`config.mk`:
```
export PLATFORM = asap7
export DESIGN_NAME = pipe_ctrl
export DESIGN_NICKNAME = d
export VERILOG_FILES = /design/src/rtl/pipe_pkg.sv /design/src/rtl/fwd_unit.sv /design/src/rtl/pipe_ctrl.sv
export SDC_FILE = /design/constraint.sdc
export NUM_CORES = 1
export LEC_CHECK = 0
export BUFFER_PORTS_ARGS = -buffer_cell BUFx3_ASAP7_75t_R
export CAP_MARGIN = 20
export CORE_ASPECT_RATIO = 0.5
export CORE_UTILIZATION = 55
export CORNER = TC
export CTS_CLUSTER_SIZE = 20
export DETAILED_ROUTE_END_ITERATION = 10
export PLACE_DENSITY = 0.86
export SLEW_MARGIN = 30
export SYNTH_ARGS = -nofsm -noshare
export SYNTH_HDL_FRONTEND = slang
export SYNTH_SLANG_ARGS = --single-unit
```
`constraint.sdc`:
```
# times in ps, capacitances in fF
create_clock -name clk -period 650 [get_ports clk]
set_input_delay 32.5 -clock clk [delete_from_list [all_inputs] [get_ports clk]]
set_output_delay 32.5 -clock clk [all_outputs]
set_load 2 [all_outputs]
```
`src/rtl/pipe_pkg.sv`:
```
// Shared encodings and control bundle type for the MIPS control pipeline.
package pipe_pkg;

    localparam logic [5:0] OP_RTYPE = 6'b000000;
    localparam logic [5:0] OP_LW    = 6'b100011;
    localparam logic [5:0] OP_SW    = 6'b101011;
    localparam logic [5:0] OP_BEQ   = 6'b000100;
    localparam logic [5:0] OP_ANDI  = 6'b001100;
    localparam logic [5:0] OP_J     = 6'b000010;

    localparam logic [1:0] PC_PLUS4  = 2'b00;
    localparam logic [1:0] PC_BRANCH = 2'b01;
    localparam logic [1:0] PC_JUMP   = 2'b10;

    localparam logic [1:0] FWD_RF  = 2'b00;
    localparam logic [1:0] FWD_MEM = 2'b10;
    localparam logic [1:0] FWD_WB  = 2'b01;

    // Jump is resolved in ID, so it is not part of the carried bundle.
    typedef struct packed {
        logic       regdst;
        logic       alusrc;
        logic       memtoreg;
        logic       regwrite;
        logic       memread;
        logic       memwrite;
        logic       branch;
        logic [1:0] aluop;
    } ctrl_t;

endpackage

```
`src/rtl/fwd_unit.sv`:
```
// EX operand source select: EX/MEM result beats MEM/WB result; r0 never forwards.
module fwd_unit
    import pipe_pkg::*;
#(
    parameter int RA_W = 5
) (
    input  logic [RA_W-1:0] src,
    input  logic            mem_regwrite,
    input  logic [RA_W-1:0] mem_dst,
    input  logic            wb_regwrite,
    input  logic [RA_W-1:0] wb_dst,
    output logic [1:0]      fwd
);

    always_comb begin
        fwd = FWD_RF;
        if (mem_regwrite && (|mem_dst) && (mem_dst == src)) begin
            fwd = FWD_MEM;
        end else if (wb_regwrite && (|wb_dst) && (wb_dst == src)) begin
            fwd = FWD_WB;
        end
    end

endmodule

```
`src/rtl/pipe_ctrl.sv`:
```
// Control pipeline ID->EX->MEM->WB with load-use stall, branch/jump flush
// and EX operand forwarding select.
module pipe_ctrl
    import pipe_pkg::*;
#(
    parameter int RA_W = 5
) (
    input  logic            clk,
    input  logic            rst_n,
    input  logic            id_valid,
    input  logic            id_regdst,
    input  logic            id_alusrc,
    input  logic            id_memtoreg,
    input  logic            id_regwrite,
    input  logic            id_memread,
    input  logic            id_memwrite,
    input  logic            id_branch,
    input  logic            id_jump,
    input  logic [1:0]      id_aluop,
    input  logic [RA_W-1:0] id_rs,
    input  logic [RA_W-1:0] id_rt,
    input  logic [RA_W-1:0] id_rd,
    input  logic            ex_zero,
    output logic            stall,
    output logic            flush_ifid,
    output logic [1:0]      pc_sel,
    output logic            ex_regdst,
    output logic            ex_alusrc,
    output logic            ex_memtoreg,
    output logic            ex_regwrite,
    output logic            ex_memread,
    output logic            ex_memwrite,
    output logic            ex_branch,
    output logic [1:0]      ex_aluop,
    output logic [RA_W-1:0] ex_rs,
    output logic [RA_W-1:0] ex_rt,
    output logic [RA_W-1:0] ex_dst,
    output logic            mem_memtoreg,
    output logic            mem_regwrite,
    output logic            mem_memread,
    output logic            mem_memwrite,
    output logic [RA_W-1:0] mem_dst,
    output logic            wb_memtoreg,
    output logic            wb_regwrite,
    output logic [RA_W-1:0] wb_dst,
    output logic [1:0]      fwd_a,
    output logic [1:0]      fwd_b
);

    ctrl_t           id_ctrl;
    ctrl_t           ctrl_p0;
    logic [RA_W-1:0] rs_p0, rt_p0, dst_p0;
    logic            memtoreg_p1, regwrite_p1, memread_p1, memwrite_p1;
    logic [RA_W-1:0] dst_p1;
    logic            memtoreg_p2, regwrite_p2;
    logic [RA_W-1:0] dst_p2;

    logic branch_taken, jump_taken, uses_rt, load_use, bubble;

    always_comb begin
        id_ctrl          = '0;
        id_ctrl.regdst   = id_regdst;
        id_ctrl.alusrc   = id_alusrc;
        id_ctrl.memtoreg = id_memtoreg;
        id_ctrl.regwrite = id_regwrite & ~id_jump;
        id_ctrl.memread  = id_memread;
        id_ctrl.memwrite = id_memwrite;
        id_ctrl.branch   = id_branch;
        id_ctrl.aluop    = id_aluop;
    end

    // Priority: taken branch in EX over load-use stall over jump in ID.
    assign branch_taken = ctrl_p0.branch & ex_zero;
    assign uses_rt      = ~(id_alusrc & ~id_memwrite);
    assign load_use     = id_valid & ctrl_p0.memread & (|dst_p0) &
                          ((dst_p0 == id_rs) | (uses_rt & (dst_p0 == id_rt)));
    assign stall        = load_use & ~branch_taken;
    assign jump_taken   = id_valid & id_jump & ~stall & ~branch_taken;
    assign flush_ifid   = branch_taken | jump_taken;
    assign bubble       = ~id_valid | stall | branch_taken;

    always_comb begin
        pc_sel = PC_PLUS4;
        if (branch_taken) begin
            pc_sel = PC_BRANCH;
        end else if (jump_taken) begin
            pc_sel = PC_JUMP;
        end
    end

    always_ff @(posedge clk or negedge rst_n) begin
        if (!rst_n) begin
            ctrl_p0     <= '0;
            rs_p0       <= '0;
            rt_p0       <= '0;
            dst_p0      <= '0;
            memtoreg_p1 <= 1'b0;
            regwrite_p1 <= 1'b0;
            memread_p1  <= 1'b0;
            memwrite_p1 <= 1'b0;
            dst_p1      <= '0;
            memtoreg_p2 <= 1'b0;
            regwrite_p2 <= 1'b0;
            dst_p2      <= '0;
        end else begin
            // ID -> EX
            if (bubble) begin
                ctrl_p0 <= '0;
                rs_p0   <= '0;
                rt_p0   <= '0;
                dst_p0  <= '0;
            end else begin
                ctrl_p0 <= id_ctrl;
                rs_p0   <= id_rs;
                rt_p0   <= id_rt;
                dst_p0  <= id_regdst ? id_rd : id_rt;
            end
            // EX -> MEM
            memtoreg_p1 <= ctrl_p0.memtoreg;
            regwrite_p1 <= ctrl_p0.regwrite;
            memread_p1  <= ctrl_p0.memread;
            memwrite_p1 <= ctrl_p0.memwrite;
            dst_p1      <= dst_p0;
            // MEM -> WB
            memtoreg_p2 <= memtoreg_p1;
            regwrite_p2 <= regwrite_p1;
            dst_p2      <= dst_p1;
        end
    end

    assign ex_regdst    = ctrl_p0.regdst;
    assign ex_alusrc    = ctrl_p0.alusrc;
    assign ex_memtoreg  = ctrl_p0.memtoreg;
    assign ex_regwrite  = ctrl_p0.regwrite;
    assign ex_memread   = ctrl_p0.memread;
    assign ex_memwrite  = ctrl_p0.memwrite;
    assign ex_branch    = ctrl_p0.branch;
    assign ex_aluop     = ctrl_p0.aluop;
    assign ex_rs        = rs_p0;
    assign ex_rt        = rt_p0;
    assign ex_dst       = dst_p0;
    assign mem_memtoreg = memtoreg_p1;
    assign mem_regwrite = regwrite_p1;
    assign mem_memread  = memread_p1;
    assign mem_memwrite = memwrite_p1;
    assign mem_dst      = dst_p1;
    assign wb_memtoreg  = memtoreg_p2;
    assign wb_regwrite  = regwrite_p2;
    assign wb_dst       = dst_p2;

    fwd_unit #(.RA_W(RA_W)) u_fwd_a (
        .src          (rs_p0),
        .mem_regwrite (regwrite_p1),
        .mem_dst      (dst_p1),
        .wb_regwrite  (regwrite_p2),
        .wb_dst       (dst_p2),
        .fwd          (fwd_a)
    );

    fwd_unit #(.RA_W(RA_W)) u_fwd_b (
        .src          (rt_p0),
        .mem_regwrite (regwrite_p1),
        .mem_dst      (dst_p1),
        .wb_regwrite  (regwrite_p2),
        .wb_dst       (dst_p2),
        .fwd          (fwd_b)
    );

endmodule

```
`asap7_excerpts/config.mk`:
```
# From asap7/config.mk (excerpt)
# The design's config.mk overrides what is set with ?=.
export DONT_USE_CELLS          = *x1p*_ASAP7* *xp*_ASAP7*
export DONT_USE_CELLS          += SDF* ICG*
export IO_PLACER_H             ?= M4
export IO_PLACER_V             ?= M5
export PLACE_DENSITY ?= 0.60
export MIN_ROUTING_LAYER       ?= M2
export MIN_CLK_ROUTING_LAYER   ?= M4
export MAX_ROUTING_LAYER       ?= M7
```
`asap7_excerpts/tech.lef`:
```
# From asap7/lef/asap7_tech_1x_201209.lef (excerpt)
LAYER M1
  TYPE ROUTING ;
  DIRECTION VERTICAL ;
  PITCH 0.036 ;
  WIDTH 0.018 ;
END M1
LAYER M2
  TYPE ROUTING ;
  DIRECTION HORIZONTAL ;
  WIDTH 0.018 ;
  PITCH 0.045 0.036 ;
END M2
LAYER M3
  TYPE ROUTING ;
  DIRECTION VERTICAL ;
  PITCH 0.036 ;
  WIDTH 0.018 ;
END M3
LAYER M4
  TYPE ROUTING ;
  DIRECTION HORIZONTAL ;
  PITCH 0.048 ;
  WIDTH 0.024 ;
END M4
LAYER M5
  TYPE ROUTING ;
  DIRECTION VERTICAL ;
  PITCH 0.048 ;
  WIDTH 0.024 ;
END M5
LAYER M6
  TYPE ROUTING ;
  DIRECTION HORIZONTAL ;
  PITCH 0.064 ;
  WIDTH 0.032 ;
END M6
LAYER M7
  TYPE ROUTING ;
  DIRECTION VERTICAL ;
  PITCH 0.064 ;
  WIDTH 0.032 ;
  TYPE ROUTING ;
  DIRECTION VERTICAL ;
END M7
# From asap7/lef/asap7sc7p5t_28_R_1x_220121a.lef (excerpt)
SITE asap7sc7p5t
  CLASS CORE ;
  SIZE 0.054 BY 0.270 ;
END asap7sc7p5t
```
`asap7_excerpts/setRC.tcl`:
```
# From asap7/setRC.tcl (excerpt)
# kohm/um and fF/um, for estimates until the routed wires are extracted.
set_layer_rc -layer M2 -resistance 4.62311E-02 -capacitance 1.84542E-01
set_layer_rc -layer M3 -resistance 3.63251E-02 -capacitance 1.53955E-01
set_layer_rc -layer M4 -resistance 2.03083E-02 -capacitance 1.89434E-01
set_layer_rc -layer M5 -resistance 1.93005E-02 -capacitance 1.71593E-01
set_layer_rc -layer M6 -resistance 1.18619E-02 -capacitance 1.76146E-01
set_layer_rc -layer M7 -resistance 1.25311E-02 -capacitance 1.47030E-01
set_wire_rc -signal -resistance 3.23151E-02 -capacitance 1.73323E-01
set_wire_rc -clock -resistance 5.13971E-02 -capacitance 1.44549E-01
```
`asap7_excerpts/cells.lib`:
```
/* Parts of the Liberty data used for synthesis and timing (excerpt, values as in the source).
   Cells: for some kinds of gate, the type with the most total area after synthesis of the first
   run. Some cells of the worst setup path after synthesis of the first run are included. Some of
   that path's arcs have their delay table, with only the index points near the path's slews and
   loads. Where several tables fit an arc's edges, the slowest sets its delay; tables that set no
   delay on this path are left out. All files have the units and conditions of the first. Other
   cells, attributes and tables are omitted. */
/* asap7/lib/NLDM/asap7sc7p5t_INVBUF_RVT_TT_nldm_220122.lib.gz */
library (asap7sc7p5t_INVBUF_RVT_TT_nldm_211120) {
  delay_model : table_lookup;
  capacitive_load_unit (1,ff);
  leakage_power_unit : "1pW";
  time_unit : "1ps";
  voltage_unit : "1V";
  nom_temperature : 25;
  nom_voltage : 0.7;
  operating_conditions (PVT_0P7V_25C) {
    process : 1;
    temperature : 25;
    voltage : 0.7;
  }
  lu_table_template (delay_template_7x7_x1) {
    variable_1 : input_net_transition;
    variable_2 : total_output_net_capacitance;
  }
  cell (BUFx6f_ASAP7_75t_R) {
    area : 0.1458;
    pin (Y) {
      direction : output;
      function : "A";
      timing () {
        related_pin : "A";
        timing_sense : positive_unate;
        timing_type : combinational;
        cell_fall (delay_template_7x7_x1) {
          index_1 ("20, 40");
          index_2 ("2.88, 5.76");
          values ( \
            "21.2604, 23.4789", \
            "27.2737, 29.6023" \
          );
        }
      }
    }
    pin (A) {
      direction : input;
      capacitance : 1.20287;
    }
  }
}
/* asap7/lib/NLDM/asap7sc7p5t_OA_RVT_TT_nldm_211120.lib.gz */
library (asap7sc7p5t_OA_RVT_TT_nldm_211120) {
  lu_table_template (delay_template_7x7_x1) {
    variable_1 : input_net_transition;
    variable_2 : total_output_net_capacitance;
  }
  cell (OA211x2_ASAP7_75t_R) {
    area : 0.11664;
    leakage_power () {
      value : 158.446;
    }
    pin (Y) {
      direction : output;
      function : "(A1 * B * C) + (A2 * B * C)";
    }
    pin (A1) {
      direction : input;
      capacitance : 0.488092;
    }
    pin (A2) {
      direction : input;
      capacitance : 0.516908;
    }
    pin (B) {
      direction : input;
      capacitance : 0.393812;
    }
    pin (C) {
      direction : input;
      capacitance : 0.404454;
    }
  }
  cell (OA21x2_ASAP7_75t_R) {
    area : 0.10206;
    pin (Y) {
      direction : output;
      function : "(A1 * B) + (A2 * B)";
      timing () {
        related_pin : "A1";
        timing_sense : positive_unate;
        timing_type : combinational;
        cell_fall (delay_template_7x7_x1) {
          index_1 ("10, 20");
          index_2 ("1.44, 2.88");
          values ( \
            "25.1168, 28.5936", \
            "27.6404, 31.1131" \
          );
        }
      }
    }
    pin (A1) {
      direction : input;
      capacitance : 0.554684;
    }
    pin (A2) {
      direction : input;
      capacitance : 0.584891;
    }
    pin (B) {
      direction : input;
      capacitance : 0.572654;
    }
  }
}
/* asap7/lib/NLDM/asap7sc7p5t_SEQ_RVT_TT_nldm_220123.lib */
library (asap7sc7p5t_SEQ_RVT_TT_nldm_220123) {
  lu_table_template (delay_template_7x7) {
    variable_1 : input_net_transition;
    variable_2 : total_output_net_capacitance;
  }
  cell (DFFASRHQNx1_ASAP7_75t_R) {
    area : 0.37908;
    leakage_power () {
      value : 288.555;
    }
    pin (QN) {
      direction : output;
      function : "IQN";
      timing () {
        related_pin : "CLK";
        timing_sense : non_unate;
        timing_type : rising_edge;
        cell_rise (delay_template_7x7) {
          index_1 ("5, 10");
          index_2 ("2.88, 5.76");
          values ( \
            "65.0016, 79.1087", \
            "66.7304, 80.8384" \
          );
        }
      }
    }
    pin (CLK) {
      direction : input;
      capacitance : 0.462899;
    }
    pin (D) {
      direction : input;
      capacitance : 0.561679;
    }
    pin (RESETN) {
      direction : input;
      capacitance : 0.73979;
    }
    pin (SETN) {
      direction : input;
      capacitance : 1.07945;
    }
    ff (IQN,IQNN) {
      clear : "!SETN";
      clocked_on : "CLK";
      next_state : "!D";
      preset : "!RESETN";
    }
  }
}
/* asap7/lib/NLDM/asap7sc7p5t_SIMPLE_RVT_TT_nldm_211120.lib.gz */
library (asap7sc7p5t_SIMPLE_RVT_TT_nldm_211120) {
  lu_table_template (delay_template_7x7_x1) {
    variable_1 : input_net_transition;
    variable_2 : total_output_net_capacitance;
  }
  cell (OR5x1_ASAP7_75t_R) {
    area : 0.11664;
    pin (Y) {
      direction : output;
      function : "(A) + (B) + (C) + (D) + (E)";
      timing () {
        related_pin : "C";
        timing_sense : positive_unate;
        timing_type : combinational;
        cell_fall (delay_template_7x7_x1) {
          index_1 ("5, 10");
          index_2 ("0.72, 1.44, 2.88");
          values ( \
            "43.0348, 47.5751, 54.8242", \
            "44.1317, 48.6544, 55.9246" \
          );
        }
      }
    }
    pin (A) {
      direction : input;
      capacitance : 0.516661;
    }
    pin (B) {
      direction : input;
      capacitance : 0.469667;
    }
    pin (C) {
      direction : input;
      capacitance : 0.468006;
    }
    pin (D) {
      direction : input;
      capacitance : 0.468636;
    }
    pin (E) {
      direction : input;
      capacitance : 0.505944;
    }
  }
  cell (XNOR2x2_ASAP7_75t_R) {
    area : 0.16038;
    leakage_power () {
      value : 236.537;
    }
    pin (Y) {
      direction : output;
      function : "(A * B) + (!A * !B)";
      timing () {
        related_pin : "B";
        timing_sense : negative_unate;
        timing_type : combinational;
        when : "!A";
        cell_fall (delay_template_7x7_x1) {
          index_1 ("40, 80");
          index_2 ("1.44, 2.88, 5.76");
          values ( \
            "42.1618, 45.8018, 51.7357", \
            "47.7911, 51.4048, 57.3205" \
          );
        }
      }
    }
    pin (A) {
      direction : input;
      capacitance : 0.972655;
    }
    pin (B) {
      direction : input;
      capacitance : 0.940348;
    }
  }
}
```
# Word-level counts from Yosys, hierarchy flattened
# Index checks and enable logic that the tools add are counted.
# totals
reg_bits,40
inputBits,29
wordCells,66
# op_classes
n_bitwise,21
n_reduce_logical,9
n_mux,11
eq_ne,6
# op_table
operator,n
$eq 5x5->1,6
$mux 5,4
$reduce_or 5->1,3
$and 1x1->1,11
$mux 9,1
$mux 2,4
$logic_and 1x1->1,6
$not 1->1,6
$or 1x1->1,4
$mux 1,2

# Depth between registers and ports, before layout
# Gate-level depths: netlist of the first run.
# logic_depth
ltp_word,12
mapped_depth,5
mapped_depth_nobuf,4

# By module
# From an unflattened synthesis of the first run, not the netlist that was laid out.
# unflattened
cells_unflattened,193
hier_area_um2,29.802
# by_module_without_submodules
module,n_inst,cells_per_inst,area_each_um2
pipe_ctrl,1,151,24.582
fwd_unit,2,21,2.610

# Worst setup path after synthesis of the first run
# No wires, ideal clock.
# synth_timing
path_type,register to output
startpoint,"register dst_p0[0], in the netlist ex_dst[0]"
endpoint,output flush_ifid
arrival_ps,230.0
slack_ps,387.5
stages_incl_launch_ff,6
path_cell_list,DFFASRHQNx1 > XNOR2x2 > OR5x1 > OA21x2 > BUFx6f > OA21x2
# synth_via
elab_chain_len,9
# synth_lines
element,line_no,source
start: declaration,pipe_ctrl.sv:52,"logic [RA_W-1:0] rs_p0, rt_p0, dst_p0;"
start signal: assignment,pipe_ctrl.sv:116,dst_p0 <= id_regdst ? id_rd : id_rt;
$eq 5x5->1,pipe_ctrl.sv:76,((dst_p0 == id_rs) | (uses_rt & (dst_p0 == id_rt)));
$and 1x1->1,pipe_ctrl.sv:76,
$or 1x1->1,pipe_ctrl.sv:76,
$and 1x1->1 *,pipe_ctrl.sv:75,assign load_use = id_valid & ctrl_p0.memread & (|dst_p0) &
$and 1x1->1 *,pipe_ctrl.sv:77,assign stall = load_use & ~branch_taken;
$not 1->1 *,pipe_ctrl.sv:78,assign jump_taken = id_valid & id_jump & ~stall & ~branch_taken;
$and 1x1->1 * (2 in series),pipe_ctrl.sv:78,
$or 1x1->1 *,pipe_ctrl.sv:79,assign flush_ifid = branch_taken | jump_taken;
end: declaration,pipe_ctrl.sv:25,"output logic flush_ifid,"
# Mark *: on every way between the ends. The rest lies on a longest branch, timed or not.

# Final worst setup path of the first run
# layout_timing
startpoint,"register dst_p0[4], in the netlist ex_dst[4]"
endpoint,output pc_sel[1]
# layout_via
elab_chain_len,10
# layout_lines
element,line_no,source
$eq 5x5->1,pipe_ctrl.sv:76,
$and 1x1->1,pipe_ctrl.sv:76,
$or 1x1->1,pipe_ctrl.sv:76,
$and 1x1->1 *,pipe_ctrl.sv:75,
$and 1x1->1 *,pipe_ctrl.sv:77,
$not 1->1 *,pipe_ctrl.sv:78,
$and 1x1->1 * (2 in series),pipe_ctrl.sv:78,
$mux 2 *,pipe_ctrl.sv:86,end else if (jump_taken) begin
$mux 2 *,pipe_ctrl.sv:84,if (branch_taken) begin
end: declaration,pipe_ctrl.sv:26,"output logic [1:0] pc_sel,"
# Marked as above.

# Use of the excerpt's cells after synthesis of the first run
# synth_cell_usage
cell,n,total_area_um2
DFFASRHQNx1,40,15.163
XNOR2x2,22,3.528
OA211x2,25,2.916
OR5x1,3,0.350
BUFx6f,2,0.292
OA21x2,2,0.204
other types (18),93,6.911
all cells,187,29.364

# Worst setup path after synthesis of the first run, arc by arc
# No wires, ideal clock.
# synth_launch
path_type,register to output
launch_clk_at_ps,0.0
# synth_path_arcs
cell,arc,edge_in_out,input_slew_ps,output_load_fF,cell_delay_ps,t_out_ps
DFFASRHQNx1,CLK -> QN,rise -> rise,0.0,3.48,66.2,66.2
XNOR2x2,B -> Y,rise -> fall,44.3,0.47,40.3,106.5
OR5x1,C -> Y,fall -> fall,9.1,0.57,43.0,149.5
OA21x2,B -> Y,fall -> fall,15.0,5.82,28.8,178.2
BUFx6f,A -> Y,fall -> fall,25.7,5.46,25.0,203.2
OA21x2,A1 -> Y,fall -> fall,11.3,2.00,26.8,230.0
# synth_path_end
arrival_ps,230.0
required_time_ps,617.5
slack_ps,387.5

==> impl.org, run 1 <==
** Status
- Run status :: completed

** Worst setup path
- In this run the worst path has a maximum fanout of 27.
- CP cell instances :: XNOR2x2, OR4x1, OA21x2, OA211x2, BUFx3
- Worst path buffer plus inverter count :: 1
- Master of the slowest instance on the critical path :: DFFASRHQNx1
- Data arrival time of the critical path :: 333 ps
- The worst setup path is of the flop to primary output kind.
- The worst register-to-register path begins at ex_dst[4].
- Crit path max-delay family :: compound AO/OA/AOI/OAI gates
- Worst flop-to-flop path endpoint :: ex_aluop[0]
- Type of element capturing the critical path :: primary output
- Required time of the critical path :: 618 ps
- For this run, the slowest stage of the critical path takes between 70 and 80 ps.
- Worst R2R Setup Slack :: 386 ps
- STA classifies the critical path startpoint as a flop.
- Worst reg2reg path depth :: 4

** Synth
- Counting distinct cell types in the post-synthesis netlist gives 24.
- Sequential elements use 51.6% of the synthesized area.
- Library cell with the highest instance count after synthesis :: INVx1
- Synthesis produced approximately 190 cells.
- For this run, the number of Yosys warnings is 1.
- The most used flip-flop cell after synthesis is DFFASRHQNx1.
- After synthesis, the largest area contributor takes up between 50% and 60% of total cell area.
- Summed over all instances, the cell type with the most area after synthesis is DFFASRHQNx1.
- Synth Area per Inst :: 0.157 µm²
- After synthesis, the most frequently instantiated cells are 45 x INVx1, 40 x DFFASRHQNx1, 25 x OA211x2, 22 x XNOR2x2, 7 x BUFx2.
- Number of flip-flops and latches in the synthesized netlist :: 40
- Leading cell types by total area after synthesis :: DFFASRHQNx1 52%, XNOR2x2 12%, OA211x2 9.9%
- The mapped netlist covers 29.4 µm².
- Counting flops with an async set or reset pin after synthesis yields a share of 100%.

** Floorplanning
- Total number of placement rows :: 18
- Placeable core region :: 49.9 µm²
- The floorplan step defined a die boundary enclosing 88.4 µm².
- Die boundary height :: 7.17 µm
- Once the floorplan was initialized, standard cells occupied 58.9% of the core.
- Die Width :: 12.3 µm
- IO Count :: 77

** Routing
- Total detailed-routing wirelength :: between 500 and 600 µm
- Via-per-instance ratio :: 6.18
- Routed length per placed instance :: between 1.5 and 2 µm
- In this run the remaining antenna-violating nets after routing total 0.
- Routed vias :: 2082
- For this run, design rule violations remaining after detail routing come to 0.
- First-pass iteration count of the detailed router :: 4
- Iter 0 DRT Violations :: 55

** STA
- Setup TNS after final layout :: 0 ps
- Headroom to the max-slew limit :: 61.4%
- Tcrit/Tclk final :: a little under three fifths
- On the final layout, the worst clock skew is 4.30 ps.
- The smallest clock period supported by the final layout is computed as 366 ps.
- Final setup viols :: 0
- For this run, the top clock speed supported by timing is 2.73 GHz.
- Setup repair after global routing left no endpoint under its margin.
- In the post-route analysis, the smallest setup slack over all paths is 284 ps.
- The final-report max-slew violation count is 0.
- The total count of hold-check failures in the final report was 0.
- At the pin with the least slew margin, the transition time is 123 ps.

** Final layout
- For this run, the post-layout net count is 330.
- Antenna diodes :: 0
- Of the cells placed in the final design, the portion with a size suffix greater than 1 is between 40% and 50%.
- For this run, the share of the core covered by cells in the final layout is 77.3%.
- From synthesis to final layout, the design area changed by 31.3%.
- The filler cells instantiated in the layout total 231.
- Fin area :: 38.5 µm²

** Clock network
- Number of buffers on the longest clock path :: 2
- Hold buffer count at cts :: 1
- CTS-repair resized insts :: 0
- TritonCTS clock tree :: built
- Post-CTS setup-driven buffer insertion count :: 0
- # H-tree levels :: 2
- Clock tree synthesis selected as its root buffer the cell BUFx2.
- Clock-pin slew was measured on the worst setup and hold paths at roughly 34 ps.
- Number of buffers created by CTS :: 5
- Source-to-sink clock delay at the later pin of the worst-skew pair :: 52 ps
- Clock sinks :: 40

** Placement
- Setup slack after placement :: 351 ps
- GP Congestion :: 0.503
- Port buffering added 76 buffers.
- Detailed placement finished with a half-perimeter wire length of 461 µm.
- Area post-placement :: 38.0 µm²

** GRT
- Vias in the first global route :: 2004
- Global-route wire length before repair :: around 910 µm
- Entering global routing, the biggest net connects 41 pins.
- GR Overflow Total :: 0
- For this run, the total global-route usage over all layers was measured as 8.09%.

** Worst hold path
- Worst hold path class :: primary input to flop
- The worst hold path was traced through 2 stages.
- HP Start :: id_memread
- Worst Hold Endpoint :: ex_memread

** Pwr
- Total power :: 0.000131 W
- Maximum resistive drop on vdd :: roughly 1.5 mV
- Reported leakage power :: 27.0 nW
- For this design the ratio of total power to cell area is 3390 mW/mm².

** Run
- Max Cap Viol :: 0
## cell usage in the layout, fill, tap and decap left out
cell	synthesis	routed
AND2x2	6	6
AND2x4	1	1
AND3x1	2	2
AND4x1	2	2
AND5x1	3	3
AO21x1	6	6
AO221x1	1	1
AO22x1	1	1
BUFx2	7	6
BUFx3	0	76
DFFASRHQNx1	40	40
INVx1	45	45
INVx3	0	2
NAND2x1	2	2
NOR2x1	4	4
NOR3x1	2	2
OA211x2	25	25
OA21x2	2	2
OR2x2	1	1
OR3x1	1	1
OR4x1	2	2
OR5x1	3	3
TIEHIx1	1	40
XNOR2x2	22	22
XOR2x2	6	6
## cell families after synthesis
group	Yosys count	synth area share, %
buffers and inverters	54	9.43
AO/OA/AOI/OAI	35	13.4
AND/OR/NAND/NOR	29	10.1
XOR/XNOR	28	15.3
other	1	0.149
flip-flops	40	51.6
## flip-flops by register name, indices dropped and copies added, names as in the netlist
name / cells
mem_memtoreg: 1
ex_aluop: 2
ex_memwrite: 1
mem_memread: 1
ex_regwrite: 1
ex_branch: 1
ex_alusrc: 1
wb_dst: 5
ex_memtoreg: 1
mem_regwrite: 1
ex_memread: 1
ex_dst: 5
mem_memwrite: 1
ex_rt: 5
ex_rs: 5
wb_regwrite: 1
wb_memtoreg: 1
mem_dst: 5
ex_regdst: 1
## layout make-up
class	instances	area [µm²]	area share [%]
Clock inverter	2	0.146	0.378
Clock buffer	5	0.365	0.946
Tie cell	40	1.75	4.54
Sequential cell	40	15.2	39.3
Tap cell	36	1.05	2.72
Inverter	45	1.97	5.11
Timing Repair Buffer	77	6.72	17.4
Multi-Input combinational cell	92	11.4	29.5
## report_power, final
group	internal [W]	leakage, nW	switching [W]
Clock	0.00000917	0.495	0.0000226
Combinational	0.0000230	20.2	0.0000176
Sequential	0.0000537	6.31	0.00000446
Total	0.0000859	27.0	0.0000447
## metal layers
metal / up-vias / global-route usage (%) / wire, µm
M3: 173 / 16.2 / 265
M6: 0 / 0 / 0
M2: 1068 / 16.8 / 182
M7: - / 0 / 0
M1: 786 / - / -
M5: 0 / 4.06 / 40
M4: 55 / 2.97 / 71
## metrics by stage
stage,instances,hold WS [ps]
after floorplan,226,11.3
after global placement,329,49.3
after detailed placement,329,50.0
after CTS,337,4.39
after global routing,337,1.37
final,337,5.46
## how the worst max path moves through the flow
stage,slack [ps],depth (start not counted),to,from
after floorplan,387,5,flush_ifid,ex_dst[0]
after global placement,354,5,pc_sel[1],ex_dst[0]
after detailed placement,351,5,pc_sel[1],ex_dst[0]
after CTS,287,5,pc_sel[1],ex_dst[0]
after global routing,277,5,pc_sel[1],ex_dst[0]
final,284,5,pc_sel[1],ex_dst[4]
Note: power is estimated with default switching activity, not from simulation.
==> run 2, diff against run 1 <==
--- a/config.mk
+++ b/config.mk
@@ -8,11 +8,11 @@
 export BUFFER_PORTS_ARGS = -buffer_cell BUFx3_ASAP7_75t_R
 export CAP_MARGIN = 20
 export CORE_ASPECT_RATIO = 0.5
-export CORE_UTILIZATION = 55
+export CORE_UTILIZATION = 51
 export CORNER = TC
 export CTS_CLUSTER_SIZE = 20
 export DETAILED_ROUTE_END_ITERATION = 10
-export PLACE_DENSITY = 0.86
+export PLACE_DENSITY = 0.81
 export SLEW_MARGIN = 30
 export SYNTH_ARGS = -nofsm -noshare
 export SYNTH_HDL_FRONTEND = slang
==> constraint.sdc (replaced) <==
# times in ps, capacitances in fF
create_clock -name clk -period 360 [get_ports clk]
set_input_delay 18 -clock clk [delete_from_list [all_inputs] [get_ports clk]]
set_output_delay 18 -clock clk [all_outputs]
set_load 2 [all_outputs]
==> impl.org, run 2 (synthesized netlist as in run 1, its figures left out) <==
** STA
- For the pin with the worst max-slew slack, the measured transition is 168 ps.
- The final critical path takes up ~95% of the cycle.
- Final setup viols :: 0
- The worst path in the final design needs a cycle of 341 ps, including I/O delays and setup.
- Clock Skew :: 3.09 ps
- Hold slack :: a little under 9 ps
- Setup repair after global routing left no endpoint under its margin.
- Maximum frequency from static timing analysis :: 2.93 GHz
- Final hold violation count :: 0
- Headroom to the max-slew limit :: a little under half
- Final Max Slew Viols :: 0
- Adding up every negative setup slack in the final design gives 0 ps.
- Crit path setup slack, layout :: roughly 19 ps

** Worst setup path
- STA classifies the critical path startpoint as a flop.
- In this design, the largest share of critical-path delay is due to flip-flops.
- Required time of the critical path :: 342 ps
- Across all register-to-register paths, the minimum setup slack is about 110 ps.
- The worst setup path is of the flop to primary output kind.
- For this run, the slowest stage of the critical path takes ~76 ps.
- Worst reg2reg path depth :: 4
- The number of buffers and inverters on the critical path is 1.
- Crit path max fanout :: 14
- Worst flop-to-flop path endpoint :: ex_aluop[1]
- STA classifies the critical path endpoint as a primary output.
- CP cell instances :: XNOR2x2, OR5x1, OA21x2, OA211x2, BUFx3
- Startpoint of the lowest-slack register-to-register path :: ex_dst[0]
- The slowest stage of the critical path is the DFFASRHQNx1 cell.
- STA puts the critical path data arrival time at 323 ps.

** Pwr
- VDD sags by at most 3.34 mV.
- Switching pwr :: 0.0000823 W
- Sequential share of power :: between 30% and 40%
- Share of power burned in combinational logic :: 27.6%
- After layout, the design draws a total of 0.000282 W.
- The internal portion of the total power is 0.000199 W.
- Dividing total power by cell area gives a power density of 6920 mW/mm².
- In this run, the clock network consumes a little over a third of the power.
- Proportion of total power due to net switching :: 29.2%
- For this design the static power due to leakage is approximately 29 nW.

** Placement
- OpenSTA, run right after detailed placement, puts the worst setup slack at about 73 ps.
- In this run the tool buffered the top-level ports with 76 buffer cells.
- The number of placed instances, taps included, is between 300 and 400.
- The congestion estimate from routability-driven global placement came to 0.509.
- HPWL after detailed placement :: 457 µm

** Final layout
- The count of cells in the finished layout, fillers not included, comes to 360.
- In the final layout, the share of cells above drive strength 1 is between 50 and 60%.
- Area used by sequential logic in the layout :: 15.2 µm²
- Antenna diodes :: 0
- The multi-input combinational cells in the finished layout cover a total of 11.5 µm².
- Leading cell types in the layout, fill and taps excluded :: 76 x BUFx3, 45 x INVx1, 40 x DFFASRHQNx1, 40 x TIEHIx1, 25 x OA211x2
- Fill cells in the final layout number 268.
- Leaving out fill and tap cells, the most frequent cell in the layout is BUFx3.
- After the last flow step, the layout net total stands at 350.
- Relative to the synthesized area, the layout overhead comes to 38.5%.

** Floorplanning
- After floorplanning, the core was sized to cover 54.9 µm².
- Initial core utilization :: between 50% and 60%
- Total number of placement rows :: 19
- The die is 7.37 µm tall.
- Die Width :: 12.7 µm
- Overall die area :: 93.8 µm²
- IO Count :: 77

** Worst hold path
- The path with the worst hold slack has its endpoint at ex_memread.
- Number of cells on the worst hold path :: 3
- Worst hold path class :: primary input to flop
- HP Start :: id_memread

** Routing
- In the routed design, unresolved DRC markers number 0.
- Dividing the detail-routed wire length by the instance count gives 1.64 µm.
- Antenna viol nets, final :: 0
- The routed layout has about 2100 vias.
- First-pass iteration count of the detailed router :: 3
- The routed design has just under 600 µm of wire.
- Using the TritonRoute via totals, the vias-per-cell ratio works out to 5.96.
- Iter 0 DRT Violations :: 38

** Clock network
- Clock tree synthesis inserted a total of 5 buffers.
- CTS saw 40 sinks.
- The clock tree synthesis step divided the H-tree into 2 levels.
- Clock-pin slew was measured on the worst setup and hold paths at between 20 and 25 ps.
- The number of setup buffers added after CTS is 0.
- TritonCTS built the clock tree.
- The clock reaches the later pin of the worst-skew pair after roughly 55 ps.
- CTS root buf :: BUFx4
- The clock passes through at most 2 buffers.

** Status
- The flow ran to the end, and the final reports show no timing, DRC or antenna violations.

** GRT
- Entering global routing, the biggest net connects 41 pins.
- Global-route wire length before repair :: 959 µm
- For this run the aggregate overflow at the end of global routing stands at 0.
- Vias in the first global route :: 2167
- Overall track demand over capacity in global routing :: 8.03%

** Run
- Max Cap Viol :: 0
run 2: changes by cell type in the layout (fill, tap and decap cells not counted):
cell / before / now
BUFx10: 0 / 2
BUFx2: 6 / 20
BUFx4: 0 / 5
BUFx8: 0 / 1
INVx3: 2 / 0
OA21x2: 2 / 3
run 2: worst min-delay path, delay by kind of cell:
family | cells | cell delay, ps
AO/OA/AOI/OAI | 1 | 31
buffers and inverters | 2 | 31
run 2: layout make-up:
| type | count | share of cell area (%) |
|---|---|---|
| flip-flops and latches | 40 | 37.3 |
| inverters | 45 | 4.84 |
| repair buffers | 96 | 19.9 |
| tie cells | 40 | 4.30 |
| clock buffers | 8 | 2.69 |
| well taps | 38 | 2.72 |
| multi-input cells | 93 | 28.2 |
run 2: how the worst max path moves through the flow:
stage	from	endpoint	slack, ps	depth (start not counted)
global placement	ex_dst[0]	pc_sel[1]	79	5
CTS	ex_dst[0]	pc_sel[1]	11	5
floorplan	ex_dst[0]	flush_ifid	112	5
global route	ex_dst[4]	pc_sel[1]	12	5
detailed placement	ex_dst[0]	pc_sel[1]	73	5
finish	ex_dst[0]	pc_sel[1]	19	5
run 2: metal layers:
metal  GRT usage (%)  vias to the layer above  wire, µm
M1                 -                      829         -
M2              14.6                     1117       190
M3              17.1                      157       279
M4              4.32                       41        78
M5              3.60                        0        40
M6                 0                        0         0
M7                 0                        -         0
run 2: power groups by stage:
stage,combinational (W),sequential (W),clock [W]
after floorplan,0.0000483,0.000107,0
after global placement,0.0000725,0.000108,0
after detailed placement,0.0000735,0.000108,0
after CTS,0.0000773,0.000105,0.0000987
after global routing,0.0000812,0.000106,0.000103
final,0.0000776,0.000105,0.0000987
run 2: timing repair:
item | CTS | global route
setup endpoints to repair | 0 | 1
hold endpoints to repair | 58 | 0
gates resized for setup | 0 | 0
hold buffers | 20 | 0
run 2: through the flow:
step / utilization (%) / area, µm²
3_3_place_gp: 69.3 / 38.0
2_1_floorplan: - / 31.1
4_1_cts: 74.0 / 40.6
3_5_place_dp: 69.3 / 38.0
5_1_grt: 74.2 / 40.7
6_report: 74.2 / 40.7
==> run 3, diff against run 2 <==
==> constraint.sdc (replaced) <==
# times in ps, capacitances in fF
create_clock -name clk -period 360 [get_ports clk]
set_input_delay 90 -clock clk [delete_from_list [all_inputs] [get_ports clk]]
set_output_delay 90 -clock clk [all_outputs]
set_load 2 [all_outputs]
==> impl.org, run 3 (synthesized netlist as in run 1, its figures left out) <==
** Worst setup path
- Critical Path Source :: ex_dst[1]
- In this design, the stage delay of the slowest critical-path cell is 74 ps.
- The setup path with the least slack is of type flop to primary output.
- Along the worst path, the maximum fanout reaches 4.
- For the worst setup path, the data required time is 270 ps.
- STA classifies the critical path endpoint as a primary output.
- For the worst setup path, the data arrival time is between 200 and 300 ps.
- Worst flop-to-flop path endpoint :: ex_rt[3]
- Traced cell by cell, the critical path runs through XNOR2x2, OR5x1, OA21x2, OA211x2, BUFx6f.
- Master of the slowest instance on the critical path :: DFFASRHQNx1
- Worst reg2reg path depth :: 7
- Setup slack on the worst reg-to-reg path comes out at 58 ps.
- Startpoint of the lowest-slack register-to-register path :: ex_dst[1]
- Broken down by cell family, the worst path's largest delay share belongs to flip-flops.
- STA classifies the critical path startpoint as a flop.
- Together, buffers and inverters on the worst path number 1.

** STA
- The total count of hold-check failures in the final report came to 0.
- After layout, the worst setup slack is -27.0 ps.
- In the finished design, the share of the clock period the worst path needs comes to 107%.
- Clock Skew :: 3.46 ps
- Setup repair after global routing could not meet its margin everywhere.
- Transition time at the pin with the least slew margin :: 121 ps
- Derived from the worst setup path, the maximum achievable clock frequency is 2.58 GHz.
- Headroom to the max-slew limit :: approximately 62%
- Final setup viols :: 3
- Final Max Slew Viols :: 0
- The routed design could run at a clock period as short as 387 ps.

** Run
- Max Cap Viol :: 0

** Routing
- Remaining DRCs :: 0
- Via-per-instance ratio :: ~6.1
- Detailed routing placed a total of 71 µm of wire on M4.
- Antenna viol nets, final :: 0
- The routed layout has 2124 vias.
- Before antenna repair, the detailed router went through 4 iterations.
- After the first detailed-routing iteration, the DRC count stood at 86.
- For this block, wires on M2 add up to about 200 µm.
- After detailed routing, the total wire length is 598 µm.
- Dividing the detail-routed wire length by the instance count gives between 1.5 and 2 µm.
- M3 routed wirelength :: 281 µm
- After detailed routing, no signal wire sits above M5.

** Clock network
- At the later pin of the worst-skew pair, clock insertion delay measures 56 ps.
- TritonCTS built the clock tree.
- CTS root buf :: BUFx4
- The longest clock path from root to sink contains 2 buffers.
- Number of buffers created by CTS :: 5
- # H-tree levels :: 2
- After clock tree synthesis, the clock-pin slew on the worst setup and hold paths is between 20 and 25 ps.
- The clock drives 40 sinks.

** Pwr
- The share of total power dissipated in the clock network is 30.9%.
- Net switching is 31.1% of the power.
- Reported leakage power :: 29.6 nW
- Cell internal power dissipation :: ~0.00018 W
- Total power divided by cell area :: about 6600 mW/mm²
- Combinational cells account for between 20% and 30% of the total power.
- The worst-case IR drop observed on VDD is between 2 and 3 mV.
- Sequential cells burn 39.8% of the power.
- Summed over all nets, the switching power comes to 0.0000824 W.

** Final layout
- For this run, the share of the core covered by cells in the final layout is between 70% and 80%.
- Fin nets :: 338
- The finished layout holds 348 standard cells, fillers aside.
- Leaving out fill and tap cells, the most frequent cells in the layout are 81 x BUFx3, 45 x INVx1, 40 x DFFASRHQNx1, 40 x TIEHIx1, 25 x OA211x2.
- 0 antenna diodes ended up in the layout.
- Most common cell after layout, fill and taps aside :: BUFx3
- Compared with the post-synthesis result, the final layout area differs by 36.1%.
- The post-route netlist has roughly 51% of its cells at a drive strength greater than 1.

** Floorplanning
- IO Count :: 77
- Total number of placement rows :: 19
- The die is ~13 µm wide.
- Die boundary height :: 7.37 µm
- The initial utilization of the core area, before any placement, comes to 53.5%.
- The die covers ~94 µm².
- The total area inside the core boundary comes to 54.9 µm².

** GRT
- Overall track demand over capacity in global routing :: 8.10%
- The first global-routing pass estimated 957 µm of wire.
- Entering global routing, the biggest net connects 41 pins.
- Summed over all layers, the global routing overflow is 0.
- Vias in the first global route :: 2130

** Placement
- At the end of routability-driven placement, the weighted congestion stood at 0.525.
- In this run, placement finished with an instance count of ~340.
- The HPWL after detailed placement is approximately 480 µm.
- Buffers placed on the I/O ports in this run total 76.

** Status
- The checks that failed: setup timing.
- The flow ran to the end, but the final reports show violations.

** Worst hold path
- The path class of the tightest hold or removal check is primary input to async pin.
-- run 3: cell types whose count changed in the layout (fill, tap and decap cells not counted) --
cell	change
BUFx10	-1
BUFx8	-1
INVx3	+1
BUFx3	+5
OA21x2	-1
BUFx2	-19
BUFx6f	+4
NOR2x1	-1
NOR2x2	+1
-- run 3: layout make-up --
class	instances	area, µm²
sequential	40	15.2
fill	304	14.9
multi-input combinational	92	11.4
timing repair buffer	85	7.67
inverter	45	1.97
tie	40	1.75
tap	38	1.11
clock buffer	7	0.787
clock inverter	1	0.0729
-- run 3: stage by stage --
| stage | TNS (ps) | area, µm² | setup WS [ps] | power, W | hold slack (ps) |
|---|---|---|---|---|---|
| after floorplan | 0 | 31.1 | 24.4 | 0.000155 | 55.7 |
| after global placement | 0 | 38.4 | 3.16 | 0.000182 | 48.9 |
| after detailed placement | 0 | 38.4 | 2.18 | 0.000183 | 50.5 |
| after CTS | -65.3 | 39.9 | -26.5 | 0.000266 | 48.3 |
| after global routing | -100 | 40.0 | -34.8 | 0.000274 | 44.8 |
| final | -66.3 | 40.0 | -27.0 | 0.000265 | 44.2 |
-- run 3: power by group through the flow --
stage          combinational [W]  sequential [W]  clock [W]
4_1_cts                0.0000777        0.000105  0.0000824
5_1_grt                0.0000809        0.000106  0.0000871
3_3_place_gp           0.0000737        0.000108          0
6_report               0.0000777        0.000105  0.0000818
2_1_floorplan          0.0000483        0.000107          0
3_5_place_dp           0.0000748        0.000108          0
-- run 3: worst max-delay path by stage --
stage                             to  cells after the start  slack [ps]
after floorplan           flush_ifid                      5          24
after global placement     pc_sel[1]                      6           3
after detailed placement   pc_sel[1]                      6           2
after CTS                  pc_sel[1]                      5         -26
after global routing       pc_sel[1]                      5         -35
final                      pc_sel[1]                      5         -27
-- run 3: what timing repair did --
item                       CTS  global route
pin swaps                    4             2
resized for setup            3             1
hold buffers                 0             0
setup endpoints to repair    4             5
gates cloned                 0             0
setup buffers                5             0
-- run 3: metal layers --
layer	GRT usage, %	up-vias
M1	-	803
M2	16.0	1110
M3	16.1	166
M4	4.19	45
M5	3.79	0
M6	0	0
M7	0	-
